**src/rtl/net_packet_serializer_pkg.sv**
```systemverilog
// Shared network definitions: operation codes, packet bus format, host header layout.
// Latency: n/a (types, constants and a pure helper function only).
// Backpressure: n/a.
package net_packet_serializer_pkg;

    // Network operation codes carried on the packet bus. NULL marks an idle cycle.
    typedef enum logic [2:0] {
        NULL  = 3'd0,
        INSTR = 3'd1,
        REG   = 3'd2,
        PC    = 3'd3,
        BAR   = 3'd4
    } net_op_e;

    localparam int NET_ID_W   = 10;
    localparam int NET_ADDR_W = 16;
    localparam int NET_DATA_W = 32;

    typedef struct packed {
        net_op_e                 net_op;
        logic [NET_ID_W-1:0]     net_id;
        logic [NET_ADDR_W-1:0]   net_addr;
        logic [NET_DATA_W-1:0]   net_data;
    } net_packet_s;

    // Host header word field positions.
    localparam int HDR_OP_LSB   = 29;
    localparam int HDR_OP_W     = 3;
    localparam int HDR_RSVD_LSB = 26;
    localparam int HDR_RSVD_W   = 3;
    localparam int HDR_ID_LSB   = 16;
    localparam int HDR_ID_W     = 10;
    localparam int HDR_ADDR_LSB = 0;
    localparam int HDR_ADDR_W   = 16;

    // Field order matches the LSB constants above, MSB first.
    typedef struct packed {
        logic [HDR_OP_W-1:0]   op;
        logic [HDR_RSVD_W-1:0] rsvd;
        logic [HDR_ID_W-1:0]   id;
        logic [HDR_ADDR_W-1:0] addr;
    } net_hdr_s;

    // Serializer FSM states.
    typedef enum logic {
        S_HDR  = 1'b0,
        S_DATA = 1'b1
    } ser_state_e;

    // True when the raw op field names a defined net_op_e value.
    function automatic logic net_op_defined(input logic [HDR_OP_W-1:0] op);
        logic ok;
        ok = 1'b0;
        case (op)
            NULL, INSTR, REG, PC, BAR: ok = 1'b1;
            default:                   ok = 1'b0;
        endcase
        return ok;
    endfunction

endpackage

```
**src/rtl/net_packet_serializer_fifo.sv**
```systemverilog
// Generic synchronous FIFO holding assembled packets; same-cycle push and pop allowed.
// Latency: a pushed element is visible at the head on the cycle after the push edge.
// Backpressure: o_full from the registered count; pushing while full is the caller's bug.
//
// Ports:
//   i_clk, i_reset   clock, synchronous active-high reset (pointers and count cleared)
//   i_push, i_data   write strobe and element
//   i_pop            read strobe; o_data is the current head (fall-through)
//   o_full, o_empty  status decoded from the registered count
//   o_count          registered occupancy, 0..els_p
module net_packet_fifo #(
    parameter int width_p = 8,
    parameter int els_p   = 4,
    localparam int AW     = (els_p > 1) ? $clog2(els_p) : 1,
    localparam int CNT_W  = $clog2(els_p) + 1
) (
    input  logic               i_clk,
    input  logic               i_reset,
    input  logic               i_push,
    input  logic [width_p-1:0] i_data,
    input  logic               i_pop,
    output logic [width_p-1:0] o_data,
    output logic               o_full,
    output logic               o_empty,
    output logic [CNT_W-1:0]   o_count
);

    logic [width_p-1:0] r_mem [els_p];
    logic [AW-1:0]      r_wr_ptr;
    logic [AW-1:0]      r_rd_ptr;
    logic [CNT_W-1:0]   r_count;
    logic               w_do_push;
    logic               w_do_pop;

    // Guard both strobes so a misbehaving caller cannot corrupt the pointers.
    assign w_do_push = i_push && !o_full;
    assign w_do_pop  = i_pop && !o_empty;

    assign o_full  = (r_count == CNT_W'(els_p));
    assign o_empty = (r_count == '0);
    assign o_count = r_count;
    assign o_data  = r_mem[r_rd_ptr];

    // Storage carries no reset; only the pointers define validity.
    always_ff @(posedge i_clk) begin
        if (w_do_push) begin
            r_mem[r_wr_ptr] <= i_data;
        end
    end

    // Depth is a power of two, so the pointers wrap naturally.
    always_ff @(posedge i_clk) begin
        if (i_reset) begin
            r_wr_ptr <= '0;
            r_rd_ptr <= '0;
            r_count  <= '0;
        end else begin
            if (w_do_push) begin
                r_wr_ptr <= r_wr_ptr + AW'(1);
            end
            if (w_do_pop) begin
                r_rd_ptr <= r_rd_ptr + AW'(1);
            end
            case ({w_do_push, w_do_pop})
                2'b10:   r_count <= r_count + CNT_W'(1);
                2'b01:   r_count <= r_count - CNT_W'(1);
                default: r_count <= r_count;
            endcase
        end
    end

endmodule

```
**src/rtl/net_packet_serializer.sv**
```systemverilog
// Assembles host header+data word pairs into packets, buffers them, emits one per cycle.
// Latency: packet appears on net_packet_o 2 cycles after its data-word handshake (empty FIFO, net ready).
// Backpressure: host_ready_o drops only in S_DATA while the FIFO is full; net_ready_i low stalls output losslessly.
//
// Ports:
//   clk, reset                       clock, synchronous active-high reset
//   host_data_i/valid_i/ready_o      host word stream (header, then data)
//   net_ready_i                      network accepts a packet this cycle
//   net_packet_o                     registered packet, all-zero (NULL) when idle
//   pkt_count_o                      packets emitted, wrapping
//   drop_count_o                     malformed headers dropped, saturating
//   busy_o                           mid-packet or packets still buffered
module net_packet_serializer
    import net_packet_serializer_pkg::*;
#(
    parameter int fifo_els_p = 4
) (
    input  logic        clk,
    input  logic        reset,
    input  logic [31:0] host_data_i,
    input  logic        host_valid_i,
    output logic        host_ready_o,
    input  logic        net_ready_i,
    output net_packet_s net_packet_o,
    output logic [31:0] pkt_count_o,
    output logic [15:0] drop_count_o,
    output logic        busy_o
);

    localparam int CNT_W = $clog2(fifo_els_p) + 1;

    ser_state_e            r_state;
    ser_state_e            w_state_nxt;
    net_op_e               r_op;
    logic [NET_ID_W-1:0]   r_id;
    logic [NET_ADDR_W-1:0] r_addr;
    net_packet_s           r_packet;
    logic [31:0]           r_pkt_count;
    logic [15:0]           r_drop_count;

    net_hdr_s              w_hdr;
    logic                  w_hdr_bad;
    logic                  w_hdr_take;
    logic                  w_push;
    logic                  w_pop;
    net_packet_s           w_push_pkt;
    logic [$bits(net_packet_s)-1:0] w_head_raw;
    logic                  w_fifo_full;
    logic                  w_fifo_empty;
    logic [CNT_W-1:0]      w_fifo_count;

    assign w_hdr = host_data_i;

    // Next state and host handshake. Ready never looks at host_valid_i, and in
    // S_DATA it looks only at the registered FIFO count, so a same-cycle pop
    // does not reopen it.
    always_comb begin
        w_state_nxt  = r_state;
        host_ready_o = 1'b1;
        w_hdr_bad    = 1'b0;
        w_hdr_take   = 1'b0;
        w_push       = 1'b0;
        case (r_state)
            S_HDR: begin
                host_ready_o = 1'b1;
                if (host_valid_i) begin
                    if ((w_hdr.rsvd != '0) || !net_op_defined(w_hdr.op)) begin
                        w_hdr_bad = 1'b1;
                    end else if (w_hdr.op != NULL) begin
                        w_hdr_take  = 1'b1;
                        w_state_nxt = S_DATA;
                    end
                    // op == NULL with clean reserved bits: keepalive, discarded.
                end
            end
            S_DATA: begin
                host_ready_o = !w_fifo_full;
                if (host_valid_i && !w_fifo_full) begin
                    w_push      = 1'b1;
                    w_state_nxt = S_HDR;
                end
            end
            default: begin
                w_state_nxt = S_HDR;
            end
        endcase
    end

    always_ff @(posedge clk) begin
        if (reset) begin
            r_state <= S_HDR;
        end else begin
            r_state <= w_state_nxt;
        end
    end

    // Latched header fields; cleared on reset so a half-received packet is forgotten.
    always_ff @(posedge clk) begin
        if (reset) begin
            r_op   <= NULL;
            r_id   <= '0;
            r_addr <= '0;
        end else if (w_hdr_take) begin
            r_op   <= net_op_e'(w_hdr.op);
            r_id   <= NET_ID_W'(w_hdr.id);
            r_addr <= NET_ADDR_W'(w_hdr.addr);
        end
    end

    always_comb begin
        w_push_pkt          = '0;
        w_push_pkt.net_op   = r_op;
        w_push_pkt.net_id   = r_id;
        w_push_pkt.net_addr = r_addr;
        w_push_pkt.net_data = NET_DATA_W'(host_data_i);
    end

    assign w_pop = !w_fifo_empty && net_ready_i;

    net_packet_fifo #(
        .width_p ($bits(net_packet_s)),
        .els_p   (fifo_els_p)
    ) u_fifo (
        .i_clk   (clk),
        .i_reset (reset),
        .i_push  (w_push),
        .i_data  (w_push_pkt),
        .i_pop   (w_pop),
        .o_data  (w_head_raw),
        .o_full  (w_fifo_full),
        .o_empty (w_fifo_empty),
        .o_count (w_fifo_count)
    );

    // Output register: the head for exactly one cycle per pop, otherwise NULL.
    always_ff @(posedge clk) begin
        if (reset) begin
            r_packet <= '0;
        end else if (w_pop) begin
            r_packet <= net_packet_s'(w_head_raw);
        end else begin
            r_packet <= '0;
        end
    end

    always_ff @(posedge clk) begin
        if (reset) begin
            r_pkt_count  <= '0;
            r_drop_count <= '0;
        end else begin
            if (w_pop) begin
                r_pkt_count <= r_pkt_count + 32'd1;
            end
            if (w_hdr_bad && (r_drop_count != 16'hFFFF)) begin
                r_drop_count <= r_drop_count + 16'd1;
            end
        end
    end

    assign net_packet_o = r_packet;
    assign pkt_count_o  = r_pkt_count;
    assign drop_count_o = r_drop_count;
    assign busy_o       = (r_state == S_DATA) || (w_fifo_count != '0);

endmodule

```
**config.mk**
```make
export PLATFORM = ihp-sg13g2
export DESIGN_NAME = net_packet_serializer
export DESIGN_NICKNAME = d
export VERILOG_FILES = /design/src/rtl/net_packet_serializer_pkg.sv /design/src/rtl/net_packet_serializer_fifo.sv /design/src/rtl/net_packet_serializer.sv
export SDC_FILE = /design/constraint.sdc
export NUM_CORES = 1
export LEC_CHECK = 0
export BUFFER_PORTS_ARGS = -buffer_cell sg13g2_buf_2
export CORE_ASPECT_RATIO = 1.1
export CORE_MARGIN = 25
export CORE_UTILIZATION = 45
export CTS_CLUSTER_SIZE = 6
export DETAILED_ROUTE_END_ITERATION = 8
export PLACE_DENSITY = 0.64
export SLEW_MARGIN = 20
export SYNTH_ARGS = -nofsm -noshare
export SYNTH_HDL_FRONTEND = slang
export SYNTH_SLANG_ARGS = --single-unit
```
**constraint.sdc**
```tcl
create_clock -name clk -period 1.5 [get_ports clk]
set_input_delay 0.225 -clock clk [delete_from_list [all_inputs] [get_ports clk]]
set_output_delay 0.225 -clock clk [all_outputs]
set_load 0.02 [all_outputs]
```
==> results of run 1 <==
-- cell type report --
| class | count | area (um2) |
|---|---|---|
| timing repair buffer | 286 | 2790 |
| inverter | 13 | 70.8 |
| tie | 390 | 2830 |
| sequential | 390 | 19100 |
| multi-input combinational | 692 | 10600 |
| clock buffer | 97 | 4380 |
| fill | 3275 | 28200 |
-- repair_timing --
action / CTS / global route
setup endpoints to repair: 1 / 75
setup buffers: 2 / 5
hold buffers: 5 / 0
resized for setup: 0 / 5
hold endpoints to repair: 5 / 0
pin swaps: 1 / 3
-- worst max path at each step --
stage,from,endpoint,slack [ns],cells after the start
after detailed placement,u_fifo.o_count[0],u_fifo.r_mem[2][51],0.02,7
after global placement,u_fifo.o_count[0],u_fifo.r_mem[2][49],0.02,7
final,u_fifo.o_count[0],u_fifo.r_mem[1][23],0.10,8
after CTS,u_fifo.o_count[0],u_fifo.r_mem[1][50],0.02,7
after global routing,u_fifo.o_count[0],u_fifo.r_mem[3][46],-0.009,8
after floorplan,pkt_count_o[14],pkt_count_o[28],0.24,7
-- cell usage after synthesis, types with 13 or more instances --
cell,instances,share of area [%]
buf_4,13,0.61
dfrbpq_1,390,61
nand2_2,19,0.66
buf_1,26,0.61
mux2_1,252,15
inv_1,13,0.23
xnor2_1,17,0.79
a21oi_1,36,1.0
nor2_1,54,1.3
xor2_1,17,0.79
o21ai_1,13,0.38
and2_1,64,1.9
buf_8,30,2.3
nand2_1,54,1.3
mux4_1,61,7.5
buf_2,16,0.47
nand3_1,21,0.61
-- per-layer routing --
layer | vias to the layer above | wire length, um | global-route usage (%)
Metal1 | 5536 | - | -
Metal3 | 28 | 24100 | 11.7
Metal4 | 0 | 91 | 0
Metal5 | - | 0 | 0
Metal2 | 4403 | 28300 | 16.7
-- critical path: cells and delay by family, from the launching register on --
kind                   cells  cell delay, ns
muxes                      1            0.22
DFF                        1            0.23
buffers and inverters      3            0.42
and+or+nand+nor            4            0.40
-- kinds of logic (layout without fill, tap and decap cells) --
family          count (synthesis)  in the layout  share of synthesized area [%]
flops                         390            390                           61.3
mux                           313            313                           22.1
simple gates                  286            286                           8.58
buf+inv                       100            396                           4.47
compound gates                 59             59                           1.85
xor+xnor                       34             34                           1.58
other cells                     1            390                         0.0233
-- stage by stage --
stage               TNS, ns  util (%)  hold slack [ns]  total power, uW
floorplan                 0         -            0.299            15200
global placement          0      51.8            0.308            15400
detailed placement        0      51.8            0.309            15400
CTS                       0      58.4         0.000342            28400
global route        -0.0232      58.5           0.0102            28900
finish                    0      58.5           0.0387            28300
-- state kept, by name, summed over array words and instances, names as in the netlist --
signal	cells
u_fifo.r_mem	244
u_fifo.o_count	3
r_op	3
net_packet_o	61
r_state	1
r_id	10
u_fifo.r_wr_ptr	2
u_fifo.r_rd_ptr	2
drop_count_o	16
pkt_count_o	32
r_addr	16
-- report_power, final --
group	switching [uW]	internal, uW
combinational	378	446
clock	3660	9310
sequential	88.9	14400
total	4130	24200
==> results.json, run 1 <==
{
  "setup-violations-final": 0,
  "layout.nets": 1891,
  "cts_sinks": 390,
  "synth_top_flop_cell": "dfrbpq_1",
  "die_w_um": 301,
  "path_clk_slew_ns": 0.02,
  "via_count": 9967,
  "gp_congestion": 0.529,
  "endpoint_kind": "register",
  "nWellTaps": 0,
  "maxCapViolCount": 0,
  "dr.pass1.iters": 6,
  "cts_buffers": 82,
  "finalNonFillerCells": 1868,
  "dpl.cell_count": 1760,
  "synth_area_per_cell_um2": 26.3,
  "path_cells": "nor2_2, nand2_1, and3_1, nand3b_1, buf_4, buf_1, buf_1, mux2_1",
  "track_usage_pct": 6.98,
  "tritoncts": "built",
  "power.density_nw_per_um2": 711,
  "reg2reg_from": "u_fifo.o_count[0]",
  "skew_ns": 0.00813,
  "synth_area_um2": 31100,
  "routed_wl_um": 52400,
  "slew_headroom_pct": 78.8,
  "path_common_cell": "buf_1",
  "setup_slack_ns": 0.105,
  "tightest_slew_ns": 0.531,
  "cts_max_path_buffers": 3,
  "cts_max_level": 4,
  "worst_path_largest_cell_delay_ns": 0.23,
  "design_area_um2": 39800,
  "antenna_found_initial": 0,
  "placed_area_um2": 35300,
  "hold_depth": 3,
  "slew_viol_final": 0,
  "failed_checks": "max-fanout violations",
  "worstPathRequired_ns": 1.78,
  "place_ws_ns": 0.0238,
  "die_h_um": 326,
  "hold_path.startpoint": "host_data_i[25]",
  "ff2ff_setup_slack_ns": 0.10,
  "drc": 0,
  "grt_pass1_vias": 11100,
  "ios": 147,
  "n_antenna_cell": 0,
  "drtIter0Drc": 379,
  "drive_gt1_share_pct": 18.5,
  "io_buffer_count": 146,
  "worstPathArrival_ns": 1.67,
  "fin_crit_sh_pct": 93.0,
  "vias_per_cell": 5.34,
  "areaGrowthSynthToFinish_pct": 27.8,
  "num_rows": 72,
  "drv_fanout": 1,
  "dp_hpwl_um": 39500,
  "reg2reg_to": "u_fifo.r_mem[1][23]",
  "dieArea_um2": 98000,
  "root_buffer": "buf_8",
  "hold_viol_final": 0,
  "grt-ovfl-total": 0,
  "power.leakage_uw": 2.08,
  "cp-start-kind": "register",
  "core_area_um2": 68100,
  "min_to": "r_id[9]",
  "ant_nets": 0,
  "ys_ff_latch": 390,
  "yosysSeqAreaShare_pct": 61.3,
  "fmax_ghz": 0.717,
  "postSynthCellCount": 1183,
  "grt_max_degree": 17,
  "wl_per_cell_um": 28.1,
  "status": "finished, violations left",
  "worstSetupPathType": "reg2reg",
  "clkLatencyLatePin_ns": 0.40,
  "start_util_pct": 45.8,
  "yosys_warnings": 1,
  "final_cell_mix": "dfrbpq_1, tiehi, mux2_1",
  "crit_path_top_delay_cell": "dfrbpq_1",
  "rr_worst_depth": 8,
  "critPathMaxFanout": 7,
  "ir_drop_v": 0.0129,
  "worstHoldPathType": "in2reg",
  "grt_pass1_wl_um": 79800,
  "synth_cell_types": 38,
  "timing.final.crit_period_ns": 1.40
}
Note: power is estimated with default switching activity, not from simulation.
==> run 2: changes to the inputs <==
CTS_BUF_LIST = sg13g2_buf_2 sg13g2_buf_4 sg13g2_buf_8   (was not set)
SYNTH_HIERARCHICAL = 1   (was not set)
==> results.json, run 2 <==
{
  "status": "finished, violations left",
  "clkPwrFrac_pct": 33.7,
  "cts_buffers": 83,
  "netlist_top_cells_area": "dfrbpq_1, mux2_1, mux4_1",
  "dieArea_um2": 98800,
  "postSynthCellCount": 1176,
  "fin_crit_sh_pct": 97.6,
  "fmax_ghz": 0.683,
  "ant_nets": 0,
  "wl_per_cell_um": 27.6,
  "yosys_warnings": 4,
  "synth_area_um2": 31400,
  "path_clk_slew_ns": 0.03,
  "p_int_uw": 19400,
  "wl_metal3_um": 22400,
  "tritoncts": "built",
  "num_rows": 72,
  "reg2reg_from": "u_fifo/o_count[0]",
  "failed_checks": "max-fanout violations",
  "largest_reg_flops": 244,
  "grt_max_degree": 17,
  "drc": 0,
  "yosysSeqAreaShare_pct": 61.1,
  "clkLatencyLatePin_ns": 0.34,
  "areaGrowthSynthToFinish_pct": 20.8,
  "cts_sinks": 392,
  "grt_pass1_wl_um": 79900,
  "routed_wl_um": 51900,
  "largest-register": "u_fifo/r_mem",
  "design_area_um2": 38000,
  "ios": 147,
  "p_seq_share_pct": 63.9,
  "setup-violations-final": 0,
  "hold_path.startpoint": "host_data_i[25]",
  "critPathMaxFanout": 8,
  "slew_viol_final": 0,
  "synth_top_area_cell": "dfrbpq_1",
  "final_cell_mix": "dfrbpq_1, tiehi, mux2_1",
  "tightest_slew_ns": 0.354,
  "grt_pass1_vias": 11100,
  "holdWs_ns": 0.101,
  "die_w_um": 302,
  "rsz0062_at_grt": "yes",
  "skew_ns": 0.0110,
  "synth_cell_types": 38,
  "layout.nets": 1903,
  "power.density_nw_per_um2": 597,
  "crit_start": "u_fifo/o_count[0]",
  "ir_drop_v": 0.0136,
  "core_area_um2": 68500,
  "antenna_found_initial": 0,
  "synthTopCellsByCount": "dfrbpq_1, mux2_1, and2_1, nand2_1, nor2_1",
  "gp_congestion": 0.499,
  "synth_top_flop_cell": "dfrbpq_1",
  "cp-start-kind": "register",
  "root_buffer": "buf_8",
  "synthMostInstantiatedCell": "dfrbpq_1",
  "start_util_pct": 45.9,
  "timing.final.crit_period_ns": 1.46,
  "drive_gt1_share_pct": 17.7,
  "worstPathArrival_ns": 1.68,
  "ys_ff_latch": 392,
  "endpoint_kind": "register",
  "cts_max_level": 4,
  "placed_area_um2": 35400,
  "comb_power_share_pct": 2.4,
  "hold_viol_final": 0,
  "io_buffer_count": 146,
  "nWellTaps": 0,
  "slew_headroom_pct": 85.9,
  "power.leakage_uw": 2.14,
  "synth.top_cell.area_share_pct": 61.1,
  "grt-ovfl-total": 0,
  "worstSetupPathType": "reg2reg",
  "p_sw_uw": 3240,
  "worstPathRequired_ns": 1.72,
  "cts_max_path_buffers": 3,
  "drv_fanout": 1,
  "metal4WireLength_um": 386,
  "drtIter0Drc": 358,
  "vias_per_cell": 5.33,
  "setup_tns_ns": 0,
  "dp_hpwl_um": 39000,
  "fin_util_pct": 55.5,
  "synth_area_per_cell_um2": 26.7,
  "track_usage_pct": 6.94,
  "worstHoldPathType": "in2reg",
  "cts_hold_buf": 0,
  "dr.pass1.iters": 6,
  "maxCapViolCount": 0,
  "switching_share_pct": 14.3,
  "via_count": 10000,
  "n_antenna_cell": 0,
  "die_h_um": 327,
  "wl_metal2_um": 29100
}
==> run 2: changes by cell type after synthesis, sizes merged, moves of 6 or more <==
cell   previous run  this run
buf              87        80
o21ai            13         5
or3               9         3
nor2             56        68
a21oi            42        32
xor2             17        27
==> run 2: routing by layer <==
metal	vias to the layer above	GRT usage, %	part of all wire, %
Metal5	-	0	0
Metal4	0	0.0257	0.74
Metal3	60	11.0	43
Metal2	4402	17.3	56
Metal1	5549	-	-
==> run 2: stage by stage <==
| step | power (uW) | instances | setup WS (ns) |
|---|---|---|---|
| after global placement | 15100 | 1773 | 0.00337 |
| after global routing | 23300 | 1880 | -0.0319 |
| after floorplan | 15000 | 1566 | 0.0866 |
| final | 22700 | 1880 | 0.0358 |
| after detailed placement | 15100 | 1773 | -0.0475 |
| after CTS | 22800 | 1871 | 0.0118 |
==> run 2: logic make-up (layout without fill, tap and decap cells) <==
kind of cell | after synthesis | count (layout) | synth area share, %
AOI/OAI and AO/OA | 42 | 42 | 1.26
xor gates and xnor gates | 46 | 46 | 2.12
buffers and inverters | 90 | 404 | 5.56
DFF | 392 | 392 | 61.1
muxes | 308 | 308 | 21.7
other | 2 | 392 | 0.0462
and+or+nand+nor | 296 | 296 | 8.29
==> run 2: what timing repair did <==
| item | CTS | global route |
|---|---|---|
| setup buffers | 0 | 9 |
| pin swaps | 0 | 3 |
| gates resized for setup | 2 | 22 |
| endpoints found under the setup margin | 11 | 240 |
==> run 2: final timing paths <==
kind / to / slack (ns) / cells past startpoint
setup / recovery: u_fifo/r_mem[3][4] / 0.04 / 10
hold / removal: r_id[9] / 0.10 / 3
setup reg to reg: u_fifo/r_mem[3][4] / 0.04 / 10
hold reg to reg: u_fifo/r_mem[3][11] / 0.31 / 1
==> run 2: power by group through the flow <==
stage	registers (uW)	logic, uW	clock network [uW]
finish	14500	544	7640
global route	14500	610	8220
CTS	14500	535	7770
detailed placement	14600	532	0
global placement	14600	526	0
floorplan	14600	393	0
==> run 2: layout make-up <==
class / instances / area, um2
Clock buffer: 97 / 2290
Clock inverter: 1 / 10.9
Fill cell: 3544 / 30500
Inverter: 10 / 58.1
Multi-Input combinational cell: 692 / 10500
Sequential cell: 392 / 19200
Tie cell: 392 / 2840
Timing Repair Buffer: 296 / 3060
==> run 2: worst max-delay path, stage by stage (launching register included) <==
cell,delay (ns)
dfrbpq_1,0.18
nand2b_2,0.12
nor2_1,0.11
nor2b_1,0.06
and2_1,0.09
o21ai_1,0.06
buf_4,0.15
or3_2,0.12
buf_4,0.13
buf_4,0.15
mux2_1,0.17
==> run 3: changes to the inputs <==
CORE_UTILIZATION = 60   (was 45)
PLACE_DENSITY = 0.82   (was 0.64)
==> results.json, run 3 (same netlist as run 2, synthesis figures left out) <==
{
  "status": "finished, violations left",
  "failed_checks": "max-fanout violations",
  "ios": 147,
  "placed_area_um2": 35300,
  "worstPathRequired_ns": 1.71,
  "nWellTaps": 0,
  "drive_gt1_share_pct": 17.3,
  "largest_reg_flops": 244,
  "dieArea_um2": 77800,
  "tritoncts": "built",
  "timing.final.crit_period_ns": 1.42,
  "die_w_um": 268,
  "grt_pass1_vias": 11200,
  "grt_max_degree": 17,
  "maxCapViolCount": 0,
  "antenna_found_initial": 0,
  "power.density_nw_per_um2": 599,
  "areaGrowthSynthToFinish_pct": 20.2,
  "design_area_um2": 37800,
  "largest-register": "u_fifo/r_mem",
  "core_area_um2": 51800,
  "ir_drop_v": 0.0103,
  "drv_fanout": 1,
  "die_h_um": 290,
  "fillers": 2092,
  "place_ws_ns": -0.0467,
  "power.leakage_uw": 1.13,
  "tightest_slew_ns": 0.331,
  "setup_slack_ns": 0.0764,
  "io_buffer_count": 146,
  "vias_per_cell": 5.42,
  "slew_viol_final": 0,
  "layout.nets": 1898,
  "n_antenna_cell": 0,
  "start_util_pct": 60.7,
  "setup-violations-final": 0,
  "worstHoldPathType": "in2reg",
  "cts_max_level": 4,
  "holdWs_ns": 0.107,
  "grt-ovfl-total": 0,
  "cts_hold_buf": 0,
  "worstSetupPathType": "reg2reg",
  "worstPathArrival_ns": 1.63,
  "skew_ns": 0.00957,
  "dp_hpwl_um": 38500,
  "fin_crit_sh_pct": 94.9,
  "cp-start-kind": "register",
  "root_buffer": "buf_8",
  "gp_congestion": 0.509,
  "wl_per_cell_um": 27.3,
  "rsz0062_at_grt": "yes",
  "fmax_ghz": 0.702,
  "num_rows": 63,
  "cts_max_path_buffers": 3,
  "clkLatencyLatePin_ns": 0.34,
  "via_count": 10200,
  "ant_nets": 0,
  "critPathMaxFanout": 7,
  "final_cell_mix": "dfrbpq_1, tiehi, mux2_1",
  "cts_buffers": 83,
  "track_usage_pct": 8.60,
  "drtIter0Drc": 494,
  "path_clk_slew_ns": 0.03,
  "dr.pass1.iters": 5,
  "power_uw": 22600,
  "slew_headroom_pct": 86.8,
  "hold_viol_final": 0,
  "endpoint_kind": "register",
  "grt_pass1_wl_um": 79700,
  "drc": 0,
  "cts_sinks": 392,
  "setup_tns_ns": 0,
  "routed_wl_um": 51200
}
## run 3: changes by cell type in the layout (fill, tap and decap cells not counted), sizes merged
cell	change
buf	-5
## run 3: final timing paths
path / from / to / slack, ns / depth (start not counted)
setup / recovery: u_fifo/o_count[0] / u_fifo/r_mem[2][12] / 0.08 / 10
hold reg to reg: u_fifo/r_mem[1][57] / u_fifo/r_mem[1][57] / 0.32 / 1
hold / removal: host_data_i[22] / r_id[6] / 0.11 / 3
setup reg to reg: u_fifo/o_count[0] / u_fifo/r_mem[2][12] / 0.08 / 10
## run 3: layout make-up
type	instances	area, um2	share of cell area (%)
clock buffers	97	2290	6.06
flip-flops and latches	392	19200	50.8
multi-input cells	692	10500	27.8
repair buffers	291	2890	7.65
inverters	10	58.1	0.154
tie cells	392	2840	7.53
clock inverters	1	10.9	0.0288
## run 3: repair_timing
action                                 CTS  global route
endpoints found under the hold margin    0             0
setup endpoints to repair              133           151
setup buffers                            1             4
resized for setup                        1            25
pin swaps                                0             1
## run 3: power by group
part           internal (uW)  total [uW]  switching (uW)
registers              14400       14500            79.1
clock network           4730        7570            2840
logic                    269         553             284
total                  19400       22600            3200
## run 3: worst max-delay path, stage by stage, from the launching register on
cell      delay [ns]
dfrbpq_1        0.18
nand2b_2        0.11
nor2_2          0.04
nor2b_1         0.07
and2_1          0.12
o21ai_1         0.08
buf_8           0.11
nor3_2          0.13
buf_8           0.13
buf_2           0.15
mux2_1          0.19
## run 3: routing by layer
layer	GRT usage, %	share of wire, %	vias up	wire length (um)
Metal1	-	-	5537	-
Metal2	22.5	58	4539	29900
Metal3	12.9	41	85	21100
Metal4	0	0.56	0	285
Metal5	0	0	-	0
## run 3: per-stage QoR
stage               util, %  cells
global placement       68.2   1772
floorplan                 -   1566
global route           73.0   1875
detailed placement     68.2   1772
CTS                    72.7   1871
finish                 73.0   1875
